==> src/rtl/program_loader_pkg.sv <==
// Shared definitions for the program loader: FSM state encoding and stream
// framing constants.
package program_loader_pkg;

    // Payload bytes that make up one 32-bit instruction word.
    localparam int BYTES_PER_WORD = 4;

    // Width of the header byte that carries the word count.
    localparam int HDR_W = 8;

    // Loader FSM states.
    typedef enum logic [2:0] {
        ST_IDLE  = 3'd0,
        ST_LOAD  = 3'd1,
        ST_WRITE = 3'd2,
        ST_DONE  = 3'd3,
        ST_ERR   = 3'd4
    } state_t;

endpackage

==> src/rtl/program_loader_byte_packer.sv <==
// Little-endian byte packer: collects BYTES_PER_WORD stream bytes into one
// instruction word. The first byte of a word lands in bits 7:0.
module byte_packer
    import program_loader_pkg::*;
(
    input  logic                        clk,
    input  logic                        reset,
    input  logic                        i_accept,
    input  logic [7:0]                  i_byte,
    input  logic                        i_clear,
    output logic [8*BYTES_PER_WORD-1:0] o_word,
    output logic                        o_word_full
);

    localparam int CNT_W = $clog2(BYTES_PER_WORD);
    localparam logic [CNT_W-1:0] LAST_BYTE = CNT_W'(BYTES_PER_WORD - 1);

    logic [CNT_W-1:0]            r_cnt;
    logic [8*BYTES_PER_WORD-1:0] r_word;

    // Insert each accepted byte at its lane; the counter wraps back to lane 0
    // after the last byte so the next word starts cleanly.
    always_ff @(posedge clk or negedge reset) begin
        if (!reset) begin
            r_cnt  <= '0;
            r_word <= '0;
        end else if (i_clear) begin
            r_cnt  <= '0;
        end else if (i_accept) begin
            r_word[{r_cnt, 3'b000} +: 8] <= i_byte;
            r_cnt                        <= r_cnt + 1'b1;
        end
    end

    assign o_word      = r_word;
    // Pulses on the edge that accepts the final byte of a word.
    assign o_word_full = i_accept && (r_cnt == LAST_BYTE);

endmodule

==> src/rtl/program_loader.sv <==
// Byte-stream program loader: takes a header byte N followed by 4*N
// little-endian payload bytes, writes N words into instruction memory and
// then releases the core from reset. A bad header latches an error that only
// the loader reset clears.
module program_loader
    import program_loader_pkg::*;
#(
    parameter int MEM_WORDS  = 32,
    parameter int ADDR_WIDTH = 5
) (
    input  logic                  clk,
    input  logic                  reset,
    input  logic                  in_valid,
    input  logic [7:0]            in_data,
    output logic                  in_ready,
    output logic                  mem_we,
    output logic [ADDR_WIDTH-1:0] mem_addr,
    output logic [31:0]           mem_wdata,
    output logic                  cpu_reset,
    output logic                  load_done,
    output logic                  load_error,
    output logic [7:0]            words_loaded
);

    localparam logic [HDR_W-1:0] MAX_N = HDR_W'(MEM_WORDS);

    state_t     r_state;
    logic [7:0] r_n;
    logic [7:0] r_count;

    logic        w_hdr_slot;
    logic        w_hdr_accept;
    logic        w_hdr_ok;
    logic        w_pack_accept;
    logic        w_word_full;
    logic [31:0] w_word;
    logic [7:0]  w_next_count;

    // The header is taken from IDLE, or from DONE to start a reload.
    assign w_hdr_slot    = (r_state == ST_IDLE) || (r_state == ST_DONE);
    assign w_hdr_accept  = in_valid && w_hdr_slot;
    assign w_hdr_ok      = (in_data != 8'd0) && (in_data <= MAX_N);
    assign w_pack_accept = in_valid && (r_state == ST_LOAD);
    assign w_next_count  = r_count + 8'd1;

    byte_packer u_packer (
        .clk         (clk),
        .reset       (reset),
        .i_accept    (w_pack_accept),
        .i_byte      (in_data),
        .i_clear     (w_hdr_accept),
        .o_word      (w_word),
        .o_word_full (w_word_full)
    );

    // Loader FSM: header check, byte collection, one-cycle write, release.
    always_ff @(posedge clk or negedge reset) begin
        if (!reset) begin
            r_state <= ST_IDLE;
            r_n     <= '0;
            r_count <= '0;
        end else begin
            case (r_state)
                ST_IDLE, ST_DONE: begin
                    if (w_hdr_accept) begin
                        if (w_hdr_ok) begin
                            r_n     <= in_data;
                            r_count <= '0;
                            r_state <= ST_LOAD;
                        end else begin
                            r_state <= ST_ERR;
                        end
                    end
                end
                ST_LOAD: begin
                    if (w_word_full) begin
                        r_state <= ST_WRITE;
                    end
                end
                ST_WRITE: begin
                    r_count <= w_next_count;
                    r_state <= (w_next_count == r_n) ? ST_DONE : ST_LOAD;
                end
                ST_ERR: begin
                    r_state <= ST_ERR;
                end
                default: begin
                    r_state <= ST_IDLE;
                end
            endcase
        end
    end

    // Every output decodes from registered state only; the write address and
    // data are the index and packer registers presented during WRITE.
    assign in_ready     = (r_state == ST_IDLE) || (r_state == ST_LOAD) ||
                          (r_state == ST_DONE);
    assign mem_we       = (r_state == ST_WRITE);
    assign mem_addr     = r_count[ADDR_WIDTH-1:0];
    assign mem_wdata    = w_word;
    assign cpu_reset    = (r_state != ST_DONE);
    assign load_done    = (r_state == ST_DONE);
    assign load_error   = (r_state == ST_ERR);
    assign words_loaded = r_count;

endmodule

==> config.mk <==
export PLATFORM = asap7
export DESIGN_NAME = program_loader
export DESIGN_NICKNAME = d
export VERILOG_FILES = /design/src/rtl/program_loader_pkg.sv /design/src/rtl/program_loader_byte_packer.sv /design/src/rtl/program_loader.sv
export SDC_FILE = /design/constraint.sdc
export NUM_CORES = 1
export LEC_CHECK = 0
export ABC_CLOCK_PERIOD_IN_PS = 290
export BUFFER_PORTS_ARGS = -buffer_cell BUFx2_ASAP7_75t_R
export CORE_UTILIZATION = 45
export CORNER = TC
export DETAILED_ROUTE_END_ITERATION = 7
export GPL_TIMING_DRIVEN = 0
export PLACE_DENSITY = 0.78
export SLEW_MARGIN = 20
export SYNTH_ARGS = -nofsm -noshare
export SYNTH_HDL_FRONTEND = slang
export SYNTH_HIERARCHICAL = 1
export SYNTH_MINIMUM_KEEP_SIZE = 0
export SYNTH_SLANG_ARGS = --single-unit
==> constraint.sdc <==
# times in ps, capacitances in fF
create_clock -name clk -period 290 [get_ports clk]
set_input_delay 29 -clock clk [delete_from_list [all_inputs] [get_ports clk]]
set_output_delay 29 -clock clk [all_outputs]
set_load 0.5 [all_outputs]
==> asap7_excerpts/config.mk <==
# Excerpt of asap7/config.mk
# A value set with ?= is a default, which the design's own settings replace.
export DONT_USE_CELLS          = *x1p*_ASAP7* *xp*_ASAP7*
export DONT_USE_CELLS          += SDF* ICG*
export MIN_ROUTING_LAYER       ?= M2
export MIN_CLK_ROUTING_LAYER   ?= M4
export MAX_ROUTING_LAYER       ?= M7
==> asap7_excerpts/tech.lef <==
# Excerpt of asap7/lef/asap7_tech_1x_201209.lef
LAYER M2
  TYPE ROUTING ;
  DIRECTION HORIZONTAL ;
  WIDTH 0.018 ;
  PITCH 0.045 0.036 ;
END M2
LAYER M3
  TYPE ROUTING ;
  DIRECTION VERTICAL ;
  PITCH 0.036 ;
  WIDTH 0.018 ;
END M3
LAYER M4
  TYPE ROUTING ;
  DIRECTION HORIZONTAL ;
  PITCH 0.048 ;
  WIDTH 0.024 ;
END M4
LAYER M5
  TYPE ROUTING ;
  DIRECTION VERTICAL ;
  PITCH 0.048 ;
  WIDTH 0.024 ;
END M5
LAYER M6
  TYPE ROUTING ;
  DIRECTION HORIZONTAL ;
  PITCH 0.064 ;
  WIDTH 0.032 ;
END M6
LAYER M7
  TYPE ROUTING ;
  DIRECTION VERTICAL ;
  PITCH 0.064 ;
  WIDTH 0.032 ;
  TYPE ROUTING ;
  DIRECTION VERTICAL ;
END M7
# Excerpt of asap7/lef/asap7sc7p5t_28_R_1x_220121a.lef
SITE asap7sc7p5t
  CLASS CORE ;
  SIZE 0.054 BY 0.270 ;
END asap7sc7p5t
==> asap7_excerpts/setRC.tcl <==
# Excerpt of asap7/setRC.tcl
# Resistance in kohm and capacitance in fF, per um of wire. Final timing uses extracted values instead.
set_layer_rc -layer M2 -resistance 4.62311E-02 -capacitance 1.84542E-01
set_layer_rc -layer M3 -resistance 3.63251E-02 -capacitance 1.53955E-01
set_layer_rc -layer M4 -resistance 2.03083E-02 -capacitance 1.89434E-01
set_layer_rc -layer M5 -resistance 1.93005E-02 -capacitance 1.71593E-01
set_layer_rc -layer M6 -resistance 1.18619E-02 -capacitance 1.76146E-01
set_layer_rc -layer M7 -resistance 1.25311E-02 -capacitance 1.47030E-01
set_wire_rc -signal -resistance 3.23151E-02 -capacitance 1.73323E-01
set_wire_rc -clock -resistance 5.13971E-02 -capacitance 1.44549E-01
==> asap7_excerpts/cells.lib <==
/* Parts of the Liberty data used for synthesis and timing (excerpt, values as in the source). It
   holds, for a selection of cell families, the type with the most total area after synthesis of the
   first run. It also covers part of the worst setup path after layout of the first run. Delay
   tables are given for some arcs of that path, cut to the rows and columns near its slews and
   loads. Of an arc's conditions, only those that set its delay on the path are kept. The other
   tables are samples, cut to their first index points. Units and nominal conditions, the same in
   each file, are given once. Other cells, attributes and tables are omitted. */
/* asap7/lib/NLDM/asap7sc7p5t_AO_RVT_TT_nldm_211120.lib.gz */
library (asap7sc7p5t_AO_RVT_TT_nldm_211120) {
  delay_model : table_lookup;
  capacitive_load_unit (1,ff);
  leakage_power_unit : "1pW";
  time_unit : "1ps";
  voltage_unit : "1V";
  input_threshold_pct_fall : 50;
  input_threshold_pct_rise : 50;
  nom_temperature : 25;
  nom_voltage : 0.7;
  output_threshold_pct_fall : 50;
  output_threshold_pct_rise : 50;
  slew_lower_threshold_pct_fall : 10;
  slew_lower_threshold_pct_rise : 10;
  slew_upper_threshold_pct_fall : 90;
  slew_upper_threshold_pct_rise : 90;
  operating_conditions (PVT_0P7V_25C) {
    process : 1;
    temperature : 25;
    voltage : 0.7;
  }
  cell (AO21x2_ASAP7_75t_R) {
    area : 0.10206;
    leakage_power () {
      value : 173.034;
    }
    pin (Y) {
      direction : output;
      function : "(A1 * A2) + (B)";
    }
    pin (A1) {
      direction : input;
      capacitance : 0.556339;
    }
    pin (A2) {
      direction : input;
      capacitance : 0.5718;
    }
    pin (B) {
      direction : input;
      capacitance : 0.572446;
    }
  }
}
/* asap7/lib/NLDM/asap7sc7p5t_INVBUF_RVT_TT_nldm_220122.lib.gz */
library (asap7sc7p5t_INVBUF_RVT_TT_nldm_211120) {
  lu_table_template (delay_template_7x7_x1) {
    variable_1 : input_net_transition;
    variable_2 : total_output_net_capacitance;
  }
  cell (BUFx3_ASAP7_75t_R) {
    area : 0.08748;
    pin (Y) {
      direction : output;
      function : "A";
      timing () {
        related_pin : "A";
        timing_sense : positive_unate;
        timing_type : combinational;
        cell_fall (delay_template_7x7_x1) {
          index_1 ("20, 40, 80");
          index_2 ("1.44, 2.88, 5.76");
          values ( \
            "22.0225, 24.2364, 27.9728", \
            "28.2286, 30.5576, 34.4179", \
            "36.802, 39.3076, 43.3931" \
          );
        }
      }
    }
    pin (A) {
      direction : input;
      capacitance : 0.62959;
    }
  }
  cell (INVx1_ASAP7_75t_R) {
    area : 0.04374;
    leakage_power () {
      value : 51.1588;
    }
    pin (Y) {
      direction : output;
      function : "!A";
    }
    pin (A) {
      direction : input;
      capacitance : 0.619928;
    }
  }
}
/* asap7/lib/NLDM/asap7sc7p5t_OA_RVT_TT_nldm_211120.lib.gz */
library (asap7sc7p5t_OA_RVT_TT_nldm_211120) {
  lu_table_template (delay_template_7x7_x1) {
    variable_1 : input_net_transition;
    variable_2 : total_output_net_capacitance;
  }
  cell (OA21x2_ASAP7_75t_R) {
    area : 0.10206;
    pin (Y) {
      direction : output;
      function : "(A1 * B) + (A2 * B)";
      timing () {
        related_pin : "B";
        timing_sense : positive_unate;
        timing_type : combinational;
        when : "(A1 * !A2)";
        cell_rise (delay_template_7x7_x1) {
          index_1 ("20, 40, 80");
          index_2 ("1.44, 2.88, 5.76");
          values ( \
            "25.2324, 28.9025, 35.2839", \
            "29.2952, 33.0099, 39.4472", \
            "35.3927, 39.2085, 45.718" \
          );
        }
      }
    }
    pin (A1) {
      direction : input;
      capacitance : 0.554684;
    }
    pin (A2) {
      direction : input;
      capacitance : 0.584891;
    }
    pin (B) {
      direction : input;
      capacitance : 0.572654;
    }
  }
  cell (OAI21x1_ASAP7_75t_R) {
    area : 0.11664;
    pin (Y) {
      direction : output;
      function : "(!A1 * !A2) + (!B)";
      timing () {
        related_pin : "A2";
        timing_sense : negative_unate;
        timing_type : combinational;
        cell_rise (delay_template_7x7_x1) {
          index_1 ("5, 10, 20");
          index_2 ("0.72, 1.44, 2.88");
          values ( \
            "10.3322, 13.1683, 18.7966", \
            "11.6909, 14.5349, 20.1832", \
            "14.1583, 17.2087, 22.8561" \
          );
        }
      }
    }
    pin (A1) {
      direction : input;
      capacitance : 1.1124;
    }
    pin (A2) {
      direction : input;
      capacitance : 0.952497;
    }
    pin (B) {
      direction : input;
      capacitance : 1.25069;
    }
  }
}
/* asap7/lib/NLDM/asap7sc7p5t_SEQ_RVT_TT_nldm_220123.lib */
library (asap7sc7p5t_SEQ_RVT_TT_nldm_220123) {
  lu_table_template (delay_template_7x7) {
    variable_1 : input_net_transition;
    variable_2 : total_output_net_capacitance;
  }
  power_lut_template (passive_power_template_7x1) {
    variable_1 : input_transition_time;
  }
  cell (DFFASRHQNx1_ASAP7_75t_R) {
    area : 0.37908;
    leakage_power () {
      value : 288.555;
    }
    pin (QN) {
      direction : output;
      function : "IQN";
      timing () {
        related_pin : "CLK";
        timing_sense : non_unate;
        timing_type : rising_edge;
        cell_fall (delay_template_7x7) {
          index_1 ("40, 80, 160");
          index_2 ("1.44, 2.88");
          values ( \
            "68.8819, 77.9739", \
            "77.1001, 86.1947", \
            "88.3227, 97.4044" \
          );
        }
      }
    }
    pin (CLK) {
      direction : input;
      capacitance : 0.462899;
      internal_power () {
        when : "(!D * !RESETN * !SETN * !QN)";
        rise_power (passive_power_template_7x1) {
          index_1 ("5, 10");
          values ( \
            "0.267014, 0.264108" \
          );
        }
      }
    }
    pin (D) {
      direction : input;
      capacitance : 0.561679;
    }
    pin (RESETN) {
      direction : input;
      capacitance : 0.73979;
    }
    pin (SETN) {
      direction : input;
      capacitance : 1.07945;
    }
    ff (IQN,IQNN) {
      clear : "!SETN";
      clocked_on : "CLK";
      next_state : "!D";
      preset : "!RESETN";
    }
  }
}
/* asap7/lib/NLDM/asap7sc7p5t_SIMPLE_RVT_TT_nldm_211120.lib.gz */
library (asap7sc7p5t_SIMPLE_RVT_TT_nldm_211120) {
  lu_table_template (delay_template_7x7_x1) {
    variable_1 : input_net_transition;
    variable_2 : total_output_net_capacitance;
  }
  cell (AND2x4_ASAP7_75t_R) {
    area : 0.1458;
    pin (Y) {
      direction : output;
      function : "(A * B)";
      timing () {
        related_pin : "A";
        timing_sense : positive_unate;
        timing_type : combinational;
        cell_fall (delay_template_7x7_x1) {
          index_1 ("5, 10, 20, 40");
          index_2 ("2.88, 5.76");
          values ( \
            "19.2919, 22.3736", \
            "21.0385, 24.1266", \
            "24.7494, 27.8549", \
            "31.4456, 34.5488" \
          );
        }
      }
    }
    pin (A) {
      direction : input;
      capacitance : 1.02282;
    }
    pin (B) {
      direction : input;
      capacitance : 0.986417;
    }
  }
  cell (AND5x1_ASAP7_75t_R) {
    area : 0.11664;
    leakage_power () {
      value : 82.2591;
    }
    pin (Y) {
      direction : output;
      function : "(A * B * C * D * E)";
    }
    pin (A) {
      direction : input;
      capacitance : 0.515454;
    }
    pin (B) {
      direction : input;
      capacitance : 0.467662;
    }
    pin (C) {
      direction : input;
      capacitance : 0.466734;
    }
    pin (D) {
      direction : input;
      capacitance : 0.468173;
    }
    pin (E) {
      direction : input;
      capacitance : 0.505024;
    }
  }
}
# ---- Yosys cells after proc, flatten, opt, wreduce, memory -nomap -nowiden
# Cells that the tools add are included.
dict set report word_totals {
  ff_bits 53
  in_bits 11
  output_inout_bits 50
  elab_cells 49
}
dict set report classes {
  addsub 3
  magnitude_cmp 1
  eq_ne 10
  shifts 2
  mux 11
  n_bitwise 1
  reduce_logical 16
}
# operator count
set ops {}
lappend ops {{32-bit bitwise mux} 1}
lappend ops {{8-bit by 7-bit variable shift with 32-bit output, first input constant} 1}
lappend ops {{8-bit by 7-bit variable part select with 32-bit output} 1}
lappend ops {{8-bit 2-to-1 mux} 2}
lappend ops {{8-bit case mux with 2 select lines} 1}
lappend ops {{3-bit case mux with 4 select lines} 1}
lappend ops {{3-bit 2-to-1 mux} 3}
lappend ops {{8-bit by 1-bit adder with 8-bit output, second input constant} 1}
lappend ops {{8-bit equality test} 1}
lappend ops {{8-bit by 6-bit less-or-equal comparator with 1-bit output, second input constant} 1}
lappend ops {{8-bit nonzero test} 1}
lappend ops {{5-bit negator with 7-bit output} 1}
lappend ops {{3-bit by 2-bit equality test with 1-bit output, second input constant} 2}
lappend ops {{2-bit 2-to-1 mux} 3}
lappend ops {{3-bit AND reduction} 2}
lappend ops {{1-bit logical AND} 4}
lappend ops {{2-bit by 1-bit != test with 1-bit output, second input constant} 2}
lappend ops {{2-bit AND reduction} 2}
lappend ops {{2-bit nonzero test} 2}
lappend ops {{3-bit by 1-bit equality test with 1-bit output, second input constant} 1}
lappend ops {{3-bit equality test, second input constant} 1}
lappend ops {{3-bit logical NOT} 1}
lappend ops {{1-bit logical OR} 3}
lappend ops {{3-bit by 2-bit != test with 1-bit output, second input constant} 1}
lappend ops {{5 further kinds} 5}

# ---- Depth between registers and ports, before layout
# Gate-level depths: netlist of the first run.
dict set report depth {
  depth_word 5
  ltp_mapped 9
}

# ---- By module
# The synthesis of the first run kept the hierarchy.
# module n_inst cells_each area_per_inst_um2 seq_area_each_um2
set by_module_without_submodules {}
lappend by_module_without_submodules {byte_packer 1 155 23.547 12.889}
lappend by_module_without_submodules {program_loader 1 134 18.939 7.203}

# ---- Worst setup path before layout of the first run
# No wires, ideal clock.
dict set report synth_timing {
  path_kind {register -> register}
  from {register r_state[0]}
  to {register r_state[1]}
  arrival_time_ps 278.7
  t_required_ps 271.0
  slack_ps -7.7
  path_stages_with_launch 8
  synth_period_minus_slack_ps 297.7
  cell_sequence {DFFASRHQNx1 INVx2 AND4x1 BUFx2 AND2x2 AO21x1 AND3x1 AO31x2}
}
dict set report synth_between {
  elab_chain_len 5
}
# item line_no
set synth_lines {}
lappend synth_lines {{start: declaration} program_loader.sv:27} ;# state_t r_state;
lappend synth_lines {{start signal: assignment} program_loader.sv:82} ;# r_state <= (w_next_count == r_n) ? ST_DONE : ST_LOAD;
lappend synth_lines {{3-bit by 1-bit equality test with 1-bit output} program_loader.sv:43} ;# assign w_pack_accept = in_valid && (r_state == ST_LOAD);
lappend synth_lines {{1-bit logical AND} program_loader.sv:43}
lappend synth_lines {{named net w_pack_accept} program_loader.sv:34} ;# logic w_pack_accept;
lappend synth_lines {{1-bit logical AND} program_loader_byte_packer.sv:37} ;# assign o_word_full = i_accept && (r_cnt == LAST_BYTE);
lappend synth_lines {{named net w_word_full} program_loader.sv:35} ;# logic w_word_full;
lappend synth_lines {{2-bit by 1-bit != test with 1-bit output (no line)} --}
lappend synth_lines {{2-bit AND reduction (no line)} --}
# The timed path passes the listed nets, and every way through them passes these cells.
# A chain may end at the register's enable or synchronous reset.

# ---- Worst setup path in the final report of the first run
dict set report layout_timing {
  from {register r_state[0]}
  to {register r_count[5], in the netlist words_loaded[5]}
}
dict set report layout_between {
  elab_chain_len 5
}
# item line_no
set layout_lines {}
lappend layout_lines {{3-bit by 2-bit equality test with 1-bit output / 3-bit logical NOT (equally long branches)} {program_loader.sv:40, program_loader.sv:63}}
lappend layout_lines {{1-bit logical OR} program_loader.sv:40} ;# assign w_hdr_slot = (r_state == ST_IDLE) || (r_state == ST_DONE);
lappend layout_lines {{1-bit logical AND} program_loader.sv:41} ;# assign w_hdr_accept = in_valid && w_hdr_slot;
lappend layout_lines {{2-bit by 1-bit != test with 1-bit output (no line)} --}
lappend layout_lines {{3-bit AND reduction (no line)} --}
lappend layout_lines {{end signal: assignment} program_loader.sv:81} ;# r_count <= w_next_count;
lappend layout_lines {{end: declaration} program_loader.sv:29} ;# logic [7:0] r_count;
# Parallel ways exist; a longest one is shown, timed or not.

# ---- Cells and area after synthesis of the first run, for the excerpt's cell types
# lib_cell count area_um2
set synth_cells_by_type {}
lappend synth_cells_by_type {DFFASRHQNx1 53 20.091}
lappend synth_cells_by_type {AO21x2 32 3.266}
lappend synth_cells_by_type {AND5x1 25 2.916}
lappend synth_cells_by_type {INVx1 45 1.968}
lappend synth_cells_by_type {BUFx3 6 0.525}
lappend synth_cells_by_type {OA21x2 5 0.510}
lappend synth_cells_by_type {OAI21x1 3 0.350}
lappend synth_cells_by_type {AND2x4 1 0.146}
lappend synth_cells_by_type {{types not in the excerpt (31)} 119 12.714}
lappend synth_cells_by_type {{all cells} 289 42.486}

# ---- Slew, load and delay along the final worst setup path of the first run
# With extracted wires. A load is pins plus wire; the timer also models wire resistance, so a delay can differ from the table's value at that load.
dict set report layout_launch {
  path_kind {register -> register}
  launch_clk_at_ps 58.2
}
# lib_cell arc edges input_wire_delay_ps input_transition_ps fanout output_load_fF arc_delay_ps
set layout_path_arcs {}
lappend layout_path_arcs {DFFASRHQNx1 {CLK to QN} {rise to fall} 0.0 46.2 2 1.96 73.4}
lappend layout_path_arcs {BUFx3 {A to Y} {fall to fall} 0.0 32.2 3 2.94 28.1}
lappend layout_path_arcs {AND2x4 {A to Y} {fall to fall} 0.3 12.2 3 2.05 20.9}
lappend layout_path_arcs {OA211x2 {A2 to Y} {fall to fall} 0.1 8.3 6 6.47 43.7}
lappend layout_path_arcs {AND3x4 {B to Y} {fall to fall} 0.6 33.4 7 9.17 41.9}
lappend layout_path_arcs {BUFx12f {A to Y} {fall to fall} 0.7 24.4 10 8.20 23.6}
lappend layout_path_arcs {OAI21x1 {A2 to Y} {fall to rise} 1.1 11.5 1 0.65 11.8}
lappend layout_path_arcs {OA21x2 {B to Y} {rise to rise} 0.1 23.9 1 0.79 24.4}
dict set report layout_capture {
  arrival_time_ps 328.8
  t_required_ps 333.7
  slack_ps 4.9
}

==> results of run 1 <==
==> final timing paths <==
kind / cells past startpoint / slack [ps] / endpoint
max in group asynchronous: 1 / 232 / u_packer/o_word[29]
min in group asynchronous: 1 / 11 / u_packer/o_word[20]
hold / removal: 3 / 7 / u_packer/o_word[30]
setup / recovery: 7 / 5 / words_loaded[5]
setup reg to reg: 7 / 5 / words_loaded[5]
hold reg to reg: 1 / 60 / r_n[7]
==> what timing repair did <==
action | CTS | global route
endpoints found under the hold margin | 6 | 0
pin swaps | 1 | 6
resized for setup | 7 | 7
setup endpoints to repair | 2 | 25
setup buffers | 9 | 16
hold buffers | 6 | 0
==> final cells by class <==
cell class | instances | area [um^2] | area share
Multi-Input combinational cell | 160 | 17.6 | 0.323
Inverter | 51 | 2.38 | 0.0435
Timing Repair Buffer | 91 | 7.00 | 0.128
Clock inverter | 1 | 0.102 | 0.00187
Sequential cell | 53 | 20.1 | 0.367
Buffer | 21 | 2.38 | 0.0435
Tie cell | 53 | 2.32 | 0.0424
Tap cell | 70 | 2.04 | 0.0373
Clock buffer | 7 | 0.744 | 0.0136
==> stage by stage <==
step	setup WS, ps	util	setup TNS [ps]	total power (W)
global route	0.174	0.599	0	0.000313
CTS	-0.826	0.585	-1.21	0.000304
detailed placement	-15.5	0.560	-15.5	0.000192
floorplan	5.39	-	0	0.000178
finish	4.88	0.599	0	0.000304
global placement	-12.4	0.560	-12.4	0.000191
==> cell families (layout without fill, tap and decap cells) <==
kind of cell	count (synthesis)	in the layout	share of synthesized area
compound gates	64	64	0.161
other cells	2	53	0.00206
buf+inv	74	171	0.113
flops	53	53	0.473
simple gates	82	82	0.198
xor+xnor	14	14	0.0535
==> placed cells by master, fill, tap and decap left out, types with 3 or more instances in the layout <==
cell         instances
BUFx2               80
DFFASRHQNx1         53
TIEHIx1             53
INVx1               45
AO21x2              32
BUFx3               26
AND5x1              25
NOR2x1              15
AO21x1              14
XNOR2x2              8
AND4x1               8
BUFx6f               7
AND2x2               7
OR3x1                6
AND3x1               6
OA21x2               5
OR4x2                5
INVx2                4
XOR2x2               4
OAI21x1              3
BUFx4f               3
==> tightest hold or removal path, cell delays in order <==
cell    delay, ps
BUFx2          22
AND4x1         20
AO21x2         19
==> power by group <==
group | internal, W | total (W) | switching (W) | leakage [nW]
clock network | 0.0000460 | 0.000115 | 0.0000693 | 1.01
registers | 0.000136 | 0.000141 | 0.00000526 | 8.02
logic | 0.0000188 | 0.0000473 | 0.0000284 | 42.2
==> state kept, by name, summed over array words and instances, names as in the netlist <==
name / cells
r_n: 8
r_state: 3
u_packer/o_word: 32
u_packer/r_cnt: 2
words_loaded: 8
==> layer usage <==
metal / part of all wire / track usage / vias to the layer above
M7: 0 / 0 / -
M4: 0.11 / 0.0250 / 37
M6: 0 / 0 / 0
M3: 0.49 / 0.152 / 227
M5: 0.037 / 0.0195 / 0
M2: 0.36 / 0.173 / 1785
M1: - / - / 1224
==> flow_summary_export.csv, run 1 <==
group,metric,value,unit
clock_tree,cts_tree,"built",
sta,holdWs,7.26,ps
yosys,ys_seq_area_frac,0.473,
worst_setup_path,path_cells,"BUFx3 -> AND2x4 -> OA211x2 -> AND3x4 -> BUFx12f -> OAI21x1 -> OA21x2",
power_and_ir_drop,power.density_cell_area,5550,mW/mm^2
sta,maxSlewHeadroom,0.271,
min_path,hp-start,"in_data[6]",
clock_tree,cts.reportedPaths.clkPinSlew,50,ps
grt,grt_pass1_vias,2970,
sta,rsz0062_at_grt,"no",
worst_setup_path,endpoint_kind,"flip-flop",
flow_run,maxCapViolations,0,
yosys,syn_area_per_cell,0.147,um^2
place,placed_cell_area,51.2,um^2
sta,hold_viol,0,
floorplanning,die_w,11.7,um
yosys,synth_common_cells,"DFFASRHQNx1, INVx1, AO21x2",
detailed_routing,wl,870,um
power_and_ir_drop,ir_worst_vdd,2360,uV
grt,grt_usage,0.0757,
outcome,status,"finished, final reports clean",
worst_setup_path,cp-start-kind,"flip-flop",
sta,period_minus_slack,285,ps
worst_setup_path,worst-setup-path-type,"flip-flop to flip-flop",
final_layout,syn2layout_area_growth,28.7,%
worst_setup_path,max_stage_delay,73,ps
final_layout,diodes,0,
yosys,syn-cell-area,42.5,um^2
worst_setup_path,crit_buf_inv,2,
floorplanning,die-area,137,um^2
sta,period_share,0.983,
sta,max_freq,3510,MHz
grt,grt_max_degree,54,
detailed_routing,firstDrtPassIters,3,
yosys,netlist.area_leader.share,0.473,
worst_setup_path,critical_path.top_delay_family,"compound AO/OA/AOI/OAI gates",
place,place_inst,470,
clock_tree,cts_root_buffer,"BUFx2",
yosys,postSynthCellCount,289,
final_layout,post-route-cell-area,54.7,um^2
yosys,yosysUniqueCellTypes,39,
worst_setup_path,cp_max_fo,10,
yosys,synth.ff_latch_count,53,
final_layout,drive_above_1_share,0.451,
grt,grt_pass1_wl,1.37,mm
sta,setup_viol,0,
sta,finalMaxSlewViolations,0,
sta,finClkSkew,6.61,ps
yosys,yosysMostFrequentCell,"DFFASRHQNx1",
clock_tree,cts_max_path_buffers,2,
grt,grt_overflow,0,
final_layout,final_cell_count_no_fill,507,
yosys,synth_top_area_cell,"DFFASRHQNx1",
worst_setup_path,reg2reg_from,"r_state[0]",
clock_tree,clock_sinks,53,
floorplanning,num_io_pins,61,
floorplanning,row_count,35,
yosys,yosys_warnings,33,
clock_tree,htreeDepth,2,
place,gp_congestion,0.523,
worst_setup_path,cp_data_arrival_time,329,ps
place,io_buffers,60,
detailed_routing,wl_m2,317,um
worst_setup_path,startpoint,"r_state[0]",
clock_tree,clk_latency,60,ps
place,hpwlAfterDp,618,um
detailed_routing,avgViaCountPerCell,6.46,
detailed_routing,drc_errors,0,
detailed_routing,wl_m4,92,um
worst_setup_path,cp_data_required_time,334,ps
detailed_routing,vias,3273,
floorplanning,die_h,11.7,um
power_and_ir_drop,power_leakage,51.3,nW
clock_tree,cts_buffers,5,
final_layout,layout.nets,447,
detailed_routing,ant_nets,0,
final_layout,nFillCells,468,
detailed_routing,routed-wl-m3,429,um
detailed_routing,drt_iter0_drc,129,
yosys,netlist_top_cells_area,"DFFASRHQNx1, AO21x2, AND5x1",
yosys,synth_ff_type,"DFFASRHQNx1",
detailed_routing,wl_per_cell,1.72,um
yosys,ys_async_sr_fraction,1.00,
floorplanning,start_util,0.465,
sta,worstMarginPinSlew,233,ps
min_path,min_path_type,"input port to flip-flop",
worst_setup_path,critPathSlowestCell,"DFFASRHQNx1",
floorplanning,core,91.3,um^2
Note: power is estimated with default switching activity, not from simulation.
==> inputs of run 2 (changes only) <==
--- a/config.mk
+++ b/config.mk
@@ -5,13 +5,13 @@
 export SDC_FILE = /design/constraint.sdc
 export NUM_CORES = 1
 export LEC_CHECK = 0
-export ABC_CLOCK_PERIOD_IN_PS = 290
+export ABC_CLOCK_PERIOD_IN_PS = 340
 export BUFFER_PORTS_ARGS = -buffer_cell BUFx2_ASAP7_75t_R
 export CORE_UTILIZATION = 45
 export CORNER = TC
 export DETAILED_ROUTE_END_ITERATION = 7
 export GPL_TIMING_DRIVEN = 0
-export PLACE_DENSITY = 0.78
+export PLACE_DENSITY = 0.75
 export SLEW_MARGIN = 20
 export SYNTH_ARGS = -nofsm -noshare
 export SYNTH_HDL_FRONTEND = slang
==> constraint.sdc (replaced) <==
# times in ps, capacitances in fF
create_clock -name clk -period 340 [get_ports clk]
set_input_delay 34 -clock clk [delete_from_list [all_inputs] [get_ports clk]]
set_output_delay 34 -clock clk [all_outputs]
set_load 1 [all_outputs]
==> flow_summary_export.csv, run 2 (synthesized netlist as in run 1, its figures left out) <==
group,metric,value,unit
worst_setup_path,worst-setup-path-type,"flip-flop to flip-flop",
floorplanning,row_count,35,
worst_setup_path,endpoint_kind,"flip-flop",
worst_setup_path,cp_data_arrival_time,376,ps
detailed_routing,drc_errors,0,
detailed_routing,wl,855,um
flow_run,maxCapViolations,0,
clock_tree,cts_buffers,5,
grt,grt_use_m4,0.0256,
grt,grt_overflow,0,
detailed_routing,avgViaCountPerCell,6.43,
final_layout,drive_above_1_share,0.424,
worst_setup_path,cp_max_fo,10,
final_layout,final_cell_count_no_fill,490,
clock_tree,ctsResizeCount,0,
place,placed_cell_area,51.1,um^2
sta,hold_viol,0,
worst_setup_path,path_cells,"INVx2 -> AND4x1 -> BUFx2 -> AND2x2 -> AO21x1 -> AND3x1 -> AO31x2",
grt,use_m2,0.175,
worst_setup_path,max_stage_delay,83,ps
final_layout,layout_commonest_cell,"BUFx2",
clock_tree,clk_latency,60,ps
worst_setup_path,startpoint,"r_state[0]",
worst_setup_path,cp-start-kind,"flip-flop",
clock_tree,clock_sinks,53,
worst_setup_path,r2r_cells,7,
power_and_ir_drop,total_power,0.000256,W
sta,finalMaxSlewViolations,0,
worst_setup_path,cp_data_required_time,388,ps
worst_setup_path,critPathSlowestCell,"DFFASRHQNx1",
floorplanning,die_w,11.7,um
worst_setup_path,crit_end,"r_state[1]",
floorplanning,core,91.3,um^2
detailed_routing,ant_nets,0,
final_layout,diodes,0,
floorplanning,die-area,137,um^2
min_path,min_path_type,"input port to flip-flop",
worst_setup_path,r2r_end,"r_state[1]",
place,place_inst,470,
final_layout,layout_common_cells,"BUFx2, DFFASRHQNx1, TIEHIx1, INVx1, AO21x2",
sta,finClkSkew,6.93,ps
clock_tree,cts_max_path_buffers,2,
worst_setup_path,reg2reg_from,"r_state[0]",
floorplanning,die_h,11.7,um
grt,gr-max-usage-layer,"M2",
detailed_routing,vias,3149,
sta,period_share,0.964,
worst_setup_path,r2r_slack,12,ps
sta,max_freq,3050,MHz
sta,maxSlewHeadroom,0.796,
place,gp_congestion,0.527,
final_layout,layout.nets,430,
power_and_ir_drop,power.density_cell_area,4820,mW/mm^2
clock_tree,cts.reportedPaths.clkPinSlew,51,ps
detailed_routing,firstDrtPassIters,4,
final_layout,post-route-cell-area,53.1,um^2
clock_tree,htreeDepth,2,
grt,grt_pass1_vias,2877,
final_layout,largest_reg_flops,32,
sta,period_minus_slack,328,ps
place,io_buffers,60,
detailed_routing,drt_iter0_drc,84,
place,pre_cts_slack,14.9,ps
clock_tree,cts_root_buffer,"BUFx2",
outcome,status,"finished, final reports clean",
place,hpwlAfterDp,625,um
power_and_ir_drop,power_leakage,46.8,nW
grt,grt_pass1_wl,1.37,mm
grt,grt_usage,0.0770,
final_layout,syn2layout_area_growth,25.0,%
power_and_ir_drop,ir_worst_vdd,2000,uV
sta,worstMarginPinSlew,65.2,ps
clock_tree,cts_tree,"built",
sta,layout_setup_ws,12.3,ps
floorplanning,num_io_pins,61,
grt,grt_use_m3,0.152,
floorplanning,start_util,0.465,
sta,setup_viol,0,
final_layout,nFillCells,503,
grt,grt_max_degree,54,
detailed_routing,wl_per_cell,1.74,um
-- run 2: cell count changes in the layout (fill, tap and decap cells not counted), sizes merged --
| cell | change |
|---|---|
| BUF | -18 |
| INV | +1 |
-- run 2: per-layer routing --
metal	up-vias	share of wire	routed length [um]
M1	1190	-	-
M2	1708	0.36	311
M3	214	0.49	418
M4	37	0.11	91
M5	0	0.039	33
M6	0	0	0
M7	-	0	0
-- run 2: cell type report --
cell class	count	area, um^2	area share
Clock buffer	6	0.569	0.0107
Buffer	23	2.45	0.0461
Tap cell	70	2.04	0.0384
Clock inverter	2	0.204	0.00384
Timing Repair Buffer	72	5.58	0.105
Tie cell	53	2.32	0.0436
Multi-Input combinational cell	160	17.5	0.330
Inverter	51	2.35	0.0442
Sequential cell	53	20.1	0.378
-- run 2: repair_timing --
| item | in CTS | in global routing |
|---|---|---|
| hold endpoints to repair | 6 | 14 |
| hold buffers | 6 | 3 |
| setup endpoints to repair | 0 | 1 |
| setup buffers | 0 | 1 |
-- run 2: critical path, delay by kind of cell, from the launching register on --
| family | cells | cell delay [ps] |
|---|---|---|
| flip-flops | 1 | 83 |
| AO/OA/AOI/OAI | 2 | 48 |
| buffers and inverters | 2 | 68 |
| AND/OR/NAND/NOR | 3 | 115 |
-- run 2: through the flow --
| step | setup TNS [ps] | util | hold slack, ps |
|---|---|---|---|
| final | 0 | 0.581 | 11.4 |
| after global routing | -0.131 | 0.581 | 7.18 |
| after CTS | 0 | 0.573 | 9.12 |
| after detailed placement | 0 | 0.560 | 62.4 |
| after global placement | 0 | 0.560 | 62.5 |
| after floorplan | 0 | - | 12.8 |
-- run 2: where the power goes --
| group | internal, W | switching, W | leakage [nW] |
|---|---|---|---|
| sequential | 0.000116 | 0.00000452 | 8.02 |
| clock | 0.0000312 | 0.0000622 | 0.904 |
| combinational | 0.0000179 | 0.0000246 | 37.9 |
-- run 2: worst min-delay path by stage --
stage | start | slack [ps] | cells past startpoint | to
after global placement | r_n[7] | 63 | 1 | r_n[7]
after CTS | in_data[7] | 9 | 3 | u_packer/o_word[31]
after detailed placement | r_n[7] | 62 | 1 | r_n[7]
after global routing | in_data[7] | 7 | 3 | u_packer/o_word[31]
after floorplan | reset | 13 | 0 | r_n[0]
final | in_data[7] | 11 | 3 | u_packer/o_word[31]
==> inputs of run 3 (changes only) <==
==> constraint.sdc (replaced) <==
# times in ps, capacitances in fF
create_clock -name clk -period 340 [get_ports clk]
set_input_delay 17 -clock clk [delete_from_list [all_inputs] [get_ports clk]]
set_output_delay 17 -clock clk [all_outputs]
set_load 1 [all_outputs]
==> flow_summary_export.csv, run 3 (synthesized netlist as in run 1, its figures left out) <==
group,metric,value,unit
clock_tree,htreeDepth,2,
place,hpwlAfterDp,625,um
place,io_buffers,60,
power_and_ir_drop,switching_share,0.355,
final_layout,layout_common_cells,"BUFx2, DFFASRHQNx1, TIEHIx1, INVx1, AO21x2",
detailed_routing,firstDrtPassIters,4,
final_layout,post-route-cell-area,53.9,um^2
worst_setup_path,r2r_slack,12,ps
grt,grt_pass1_wl,1.39,mm
place,gp_congestion,0.527,
clock_tree,cts_root_buffer,"BUFx2",
grt,gr-max-usage-layer,"M2",
power_and_ir_drop,power_leakage,47.6,nW
clock_tree,cts_max_path_buffers,2,
grt,grt_overflow,0,
worst_setup_path,endpoint_kind,"flip-flop",
floorplanning,row_count,35,
sta,hold_viol,0,
clock_tree,cts_buffers,5,
final_layout,drive_above_1_share,0.437,
floorplanning,start_util,0.465,
power_and_ir_drop,ir_worst_vdd,1990,uV
grt,use_m2,0.179,
grt,grt_use_m4,0.0235,
clock_tree,cts.reportedPaths.clkPinSlew,49,ps
sta,period_minus_slack,328,ps
detailed_routing,avgViaCountPerCell,6.40,
grt,grt_pass1_vias,2917,
detailed_routing,vias,3199,
worst_setup_path,critPathSlowestCell,"DFFASRHQNx1",
sta,finClkSkew,6.70,ps
flow_run,maxCapViolations,0,
sta,setup_viol,0,
power_and_ir_drop,power_frac_clock,0.360,
place,placed_cell_area,51.1,um^2
power_and_ir_drop,power.density_cell_area,4790,mW/mm^2
sta,finalMaxSlewViolations,0,
detailed_routing,wl_per_cell,1.75,um
worst_setup_path,cp_data_arrival_time,376,ps
clock_tree,cts_tree,"built",
worst_setup_path,cp_max_fo,10,
clock_tree,clock_sinks,53,
final_layout,diodes,0,
floorplanning,die-area,137,um^2
grt,grt_use_m3,0.157,
worst_setup_path,cp-start-kind,"flip-flop",
power_and_ir_drop,p_comb_frac,0.173,
sta,max_freq,3050,MHz
min_path,min_path_type,"input port to async pin",
sta,period_share,0.964,
floorplanning,core,91.3,um^2
final_layout,fin_util,0.590,
detailed_routing,ant_nets,0,
detailed_routing,drt_iter0_drc,74,
worst_setup_path,cp_data_required_time,388,ps
grt,grt_max_degree,54,
detailed_routing,drc_errors,0,
sta,maxSlewHeadroom,0.798,
power_and_ir_drop,seq_power_share,0.466,
detailed_routing,wl,874,um
worst_setup_path,path_cells,"INVx2 -> AND4x1 -> BUFx2 -> AND2x2 -> AO21x1 -> AND3x1 -> AO31x2",
worst_setup_path,max_stage_delay,83,ps
power_and_ir_drop,p_int,0.000166,W
final_layout,layout_commonest_cell,"BUFx2",
clock_tree,clk_latency,60,ps
outcome,status,"finished, final reports clean",
grt,grt_usage,0.0785,
final_layout,largest_reg_flops,32,
power_and_ir_drop,power.net_switching,0.0000916,W
power_and_ir_drop,total_power,0.000258,W
floorplanning,die_h,11.7,um
floorplanning,die_w,11.7,um
final_layout,layout.nets,440,
sta,worstMarginPinSlew,64.7,ps
final_layout,syn2layout_area_growth,26.8,%
worst_setup_path,worst-setup-path-type,"flip-flop to flip-flop",
floorplanning,num_io_pins,61,
## run 3: cell types whose count changed in the layout (fill, tap and decap cells not counted)
cell,change
BUFx6f,-1
BUFx12f,+1
BUFx16f,-1
BUFx12,+1
BUFx2,+10
## run 3: cell type report
| type | count | area, um^2 |
|---|---|---|
| Inverter | 51 | 2.35 |
| Tie cell | 53 | 2.32 |
| Buffer | 23 | 2.45 |
| Sequential cell | 53 | 20.1 |
| Fill cell | 499 | 37.5 |
| Tap cell | 70 | 2.04 |
| Clock inverter | 2 | 0.204 |
| Clock buffer | 6 | 0.569 |
| Multi-Input combinational cell | 160 | 17.5 |
| Timing Repair Buffer | 82 | 6.34 |
## run 3: power by group through the flow
stage	Combinational (W)	Sequential (W)	Clock (W)
finish	0.0000448	0.000120	0.0000930
global route	0.0000472	0.000121	0.0000998
CTS	0.0000418	0.000120	0.0000951
detailed placement	0.0000388	0.000125	0
global placement	0.0000383	0.000125	0
floorplan	0.0000278	0.000125	0
## run 3: per-layer routing
layer  routed length [um]  share of wire
M7                      0              0
M6                      0              0
M5                     31          0.035
M4                     93           0.11
M3                    432           0.49
M2                    315           0.36
## run 3: worst paths after layout
check,from,end,cells past startpoint
max in group asynchronous,reset,words_loaded[2],5
worst min register to register,r_n[6],r_n[6],1
worst max register to register,r_state[0],r_state[1],7
min in group clk,in_data[7],u_packer/o_word[31],4
worst max-delay path,r_state[0],r_state[1],7
worst min-delay path,reset,r_state[0],5
## run 3: critical path: cells and delay by family (launching register included)
family,cells,cell delay [ps]
buf+inv,2,68
simple gates,3,115
compound gates,2,48
flops,1,83
## run 3: repair_timing
item | CTS | global route
endpoints found under the hold margin | 19 | 34
resized for setup | 0 | 0
hold buffers | 15 | 4
endpoints found under the setup margin | 0 | 1
setup buffers | 0 | 1
## run 3: per-stage QoR
step / worst slack (ps) / instances / hold WS [ps] / setup TNS, ps
after floorplan: 42.3 / 340 / -4.16 / 0
after global placement: 17.9 / 470 / 53.5 / 0
after detailed placement: 14.9 / 470 / 54.0 / 0
after CTS: 11.1 / 493 / 0.202 / 0
after global routing: -0.131 / 500 / 6.38 / -0.131
final: 12.3 / 500 / 10.5 / 0
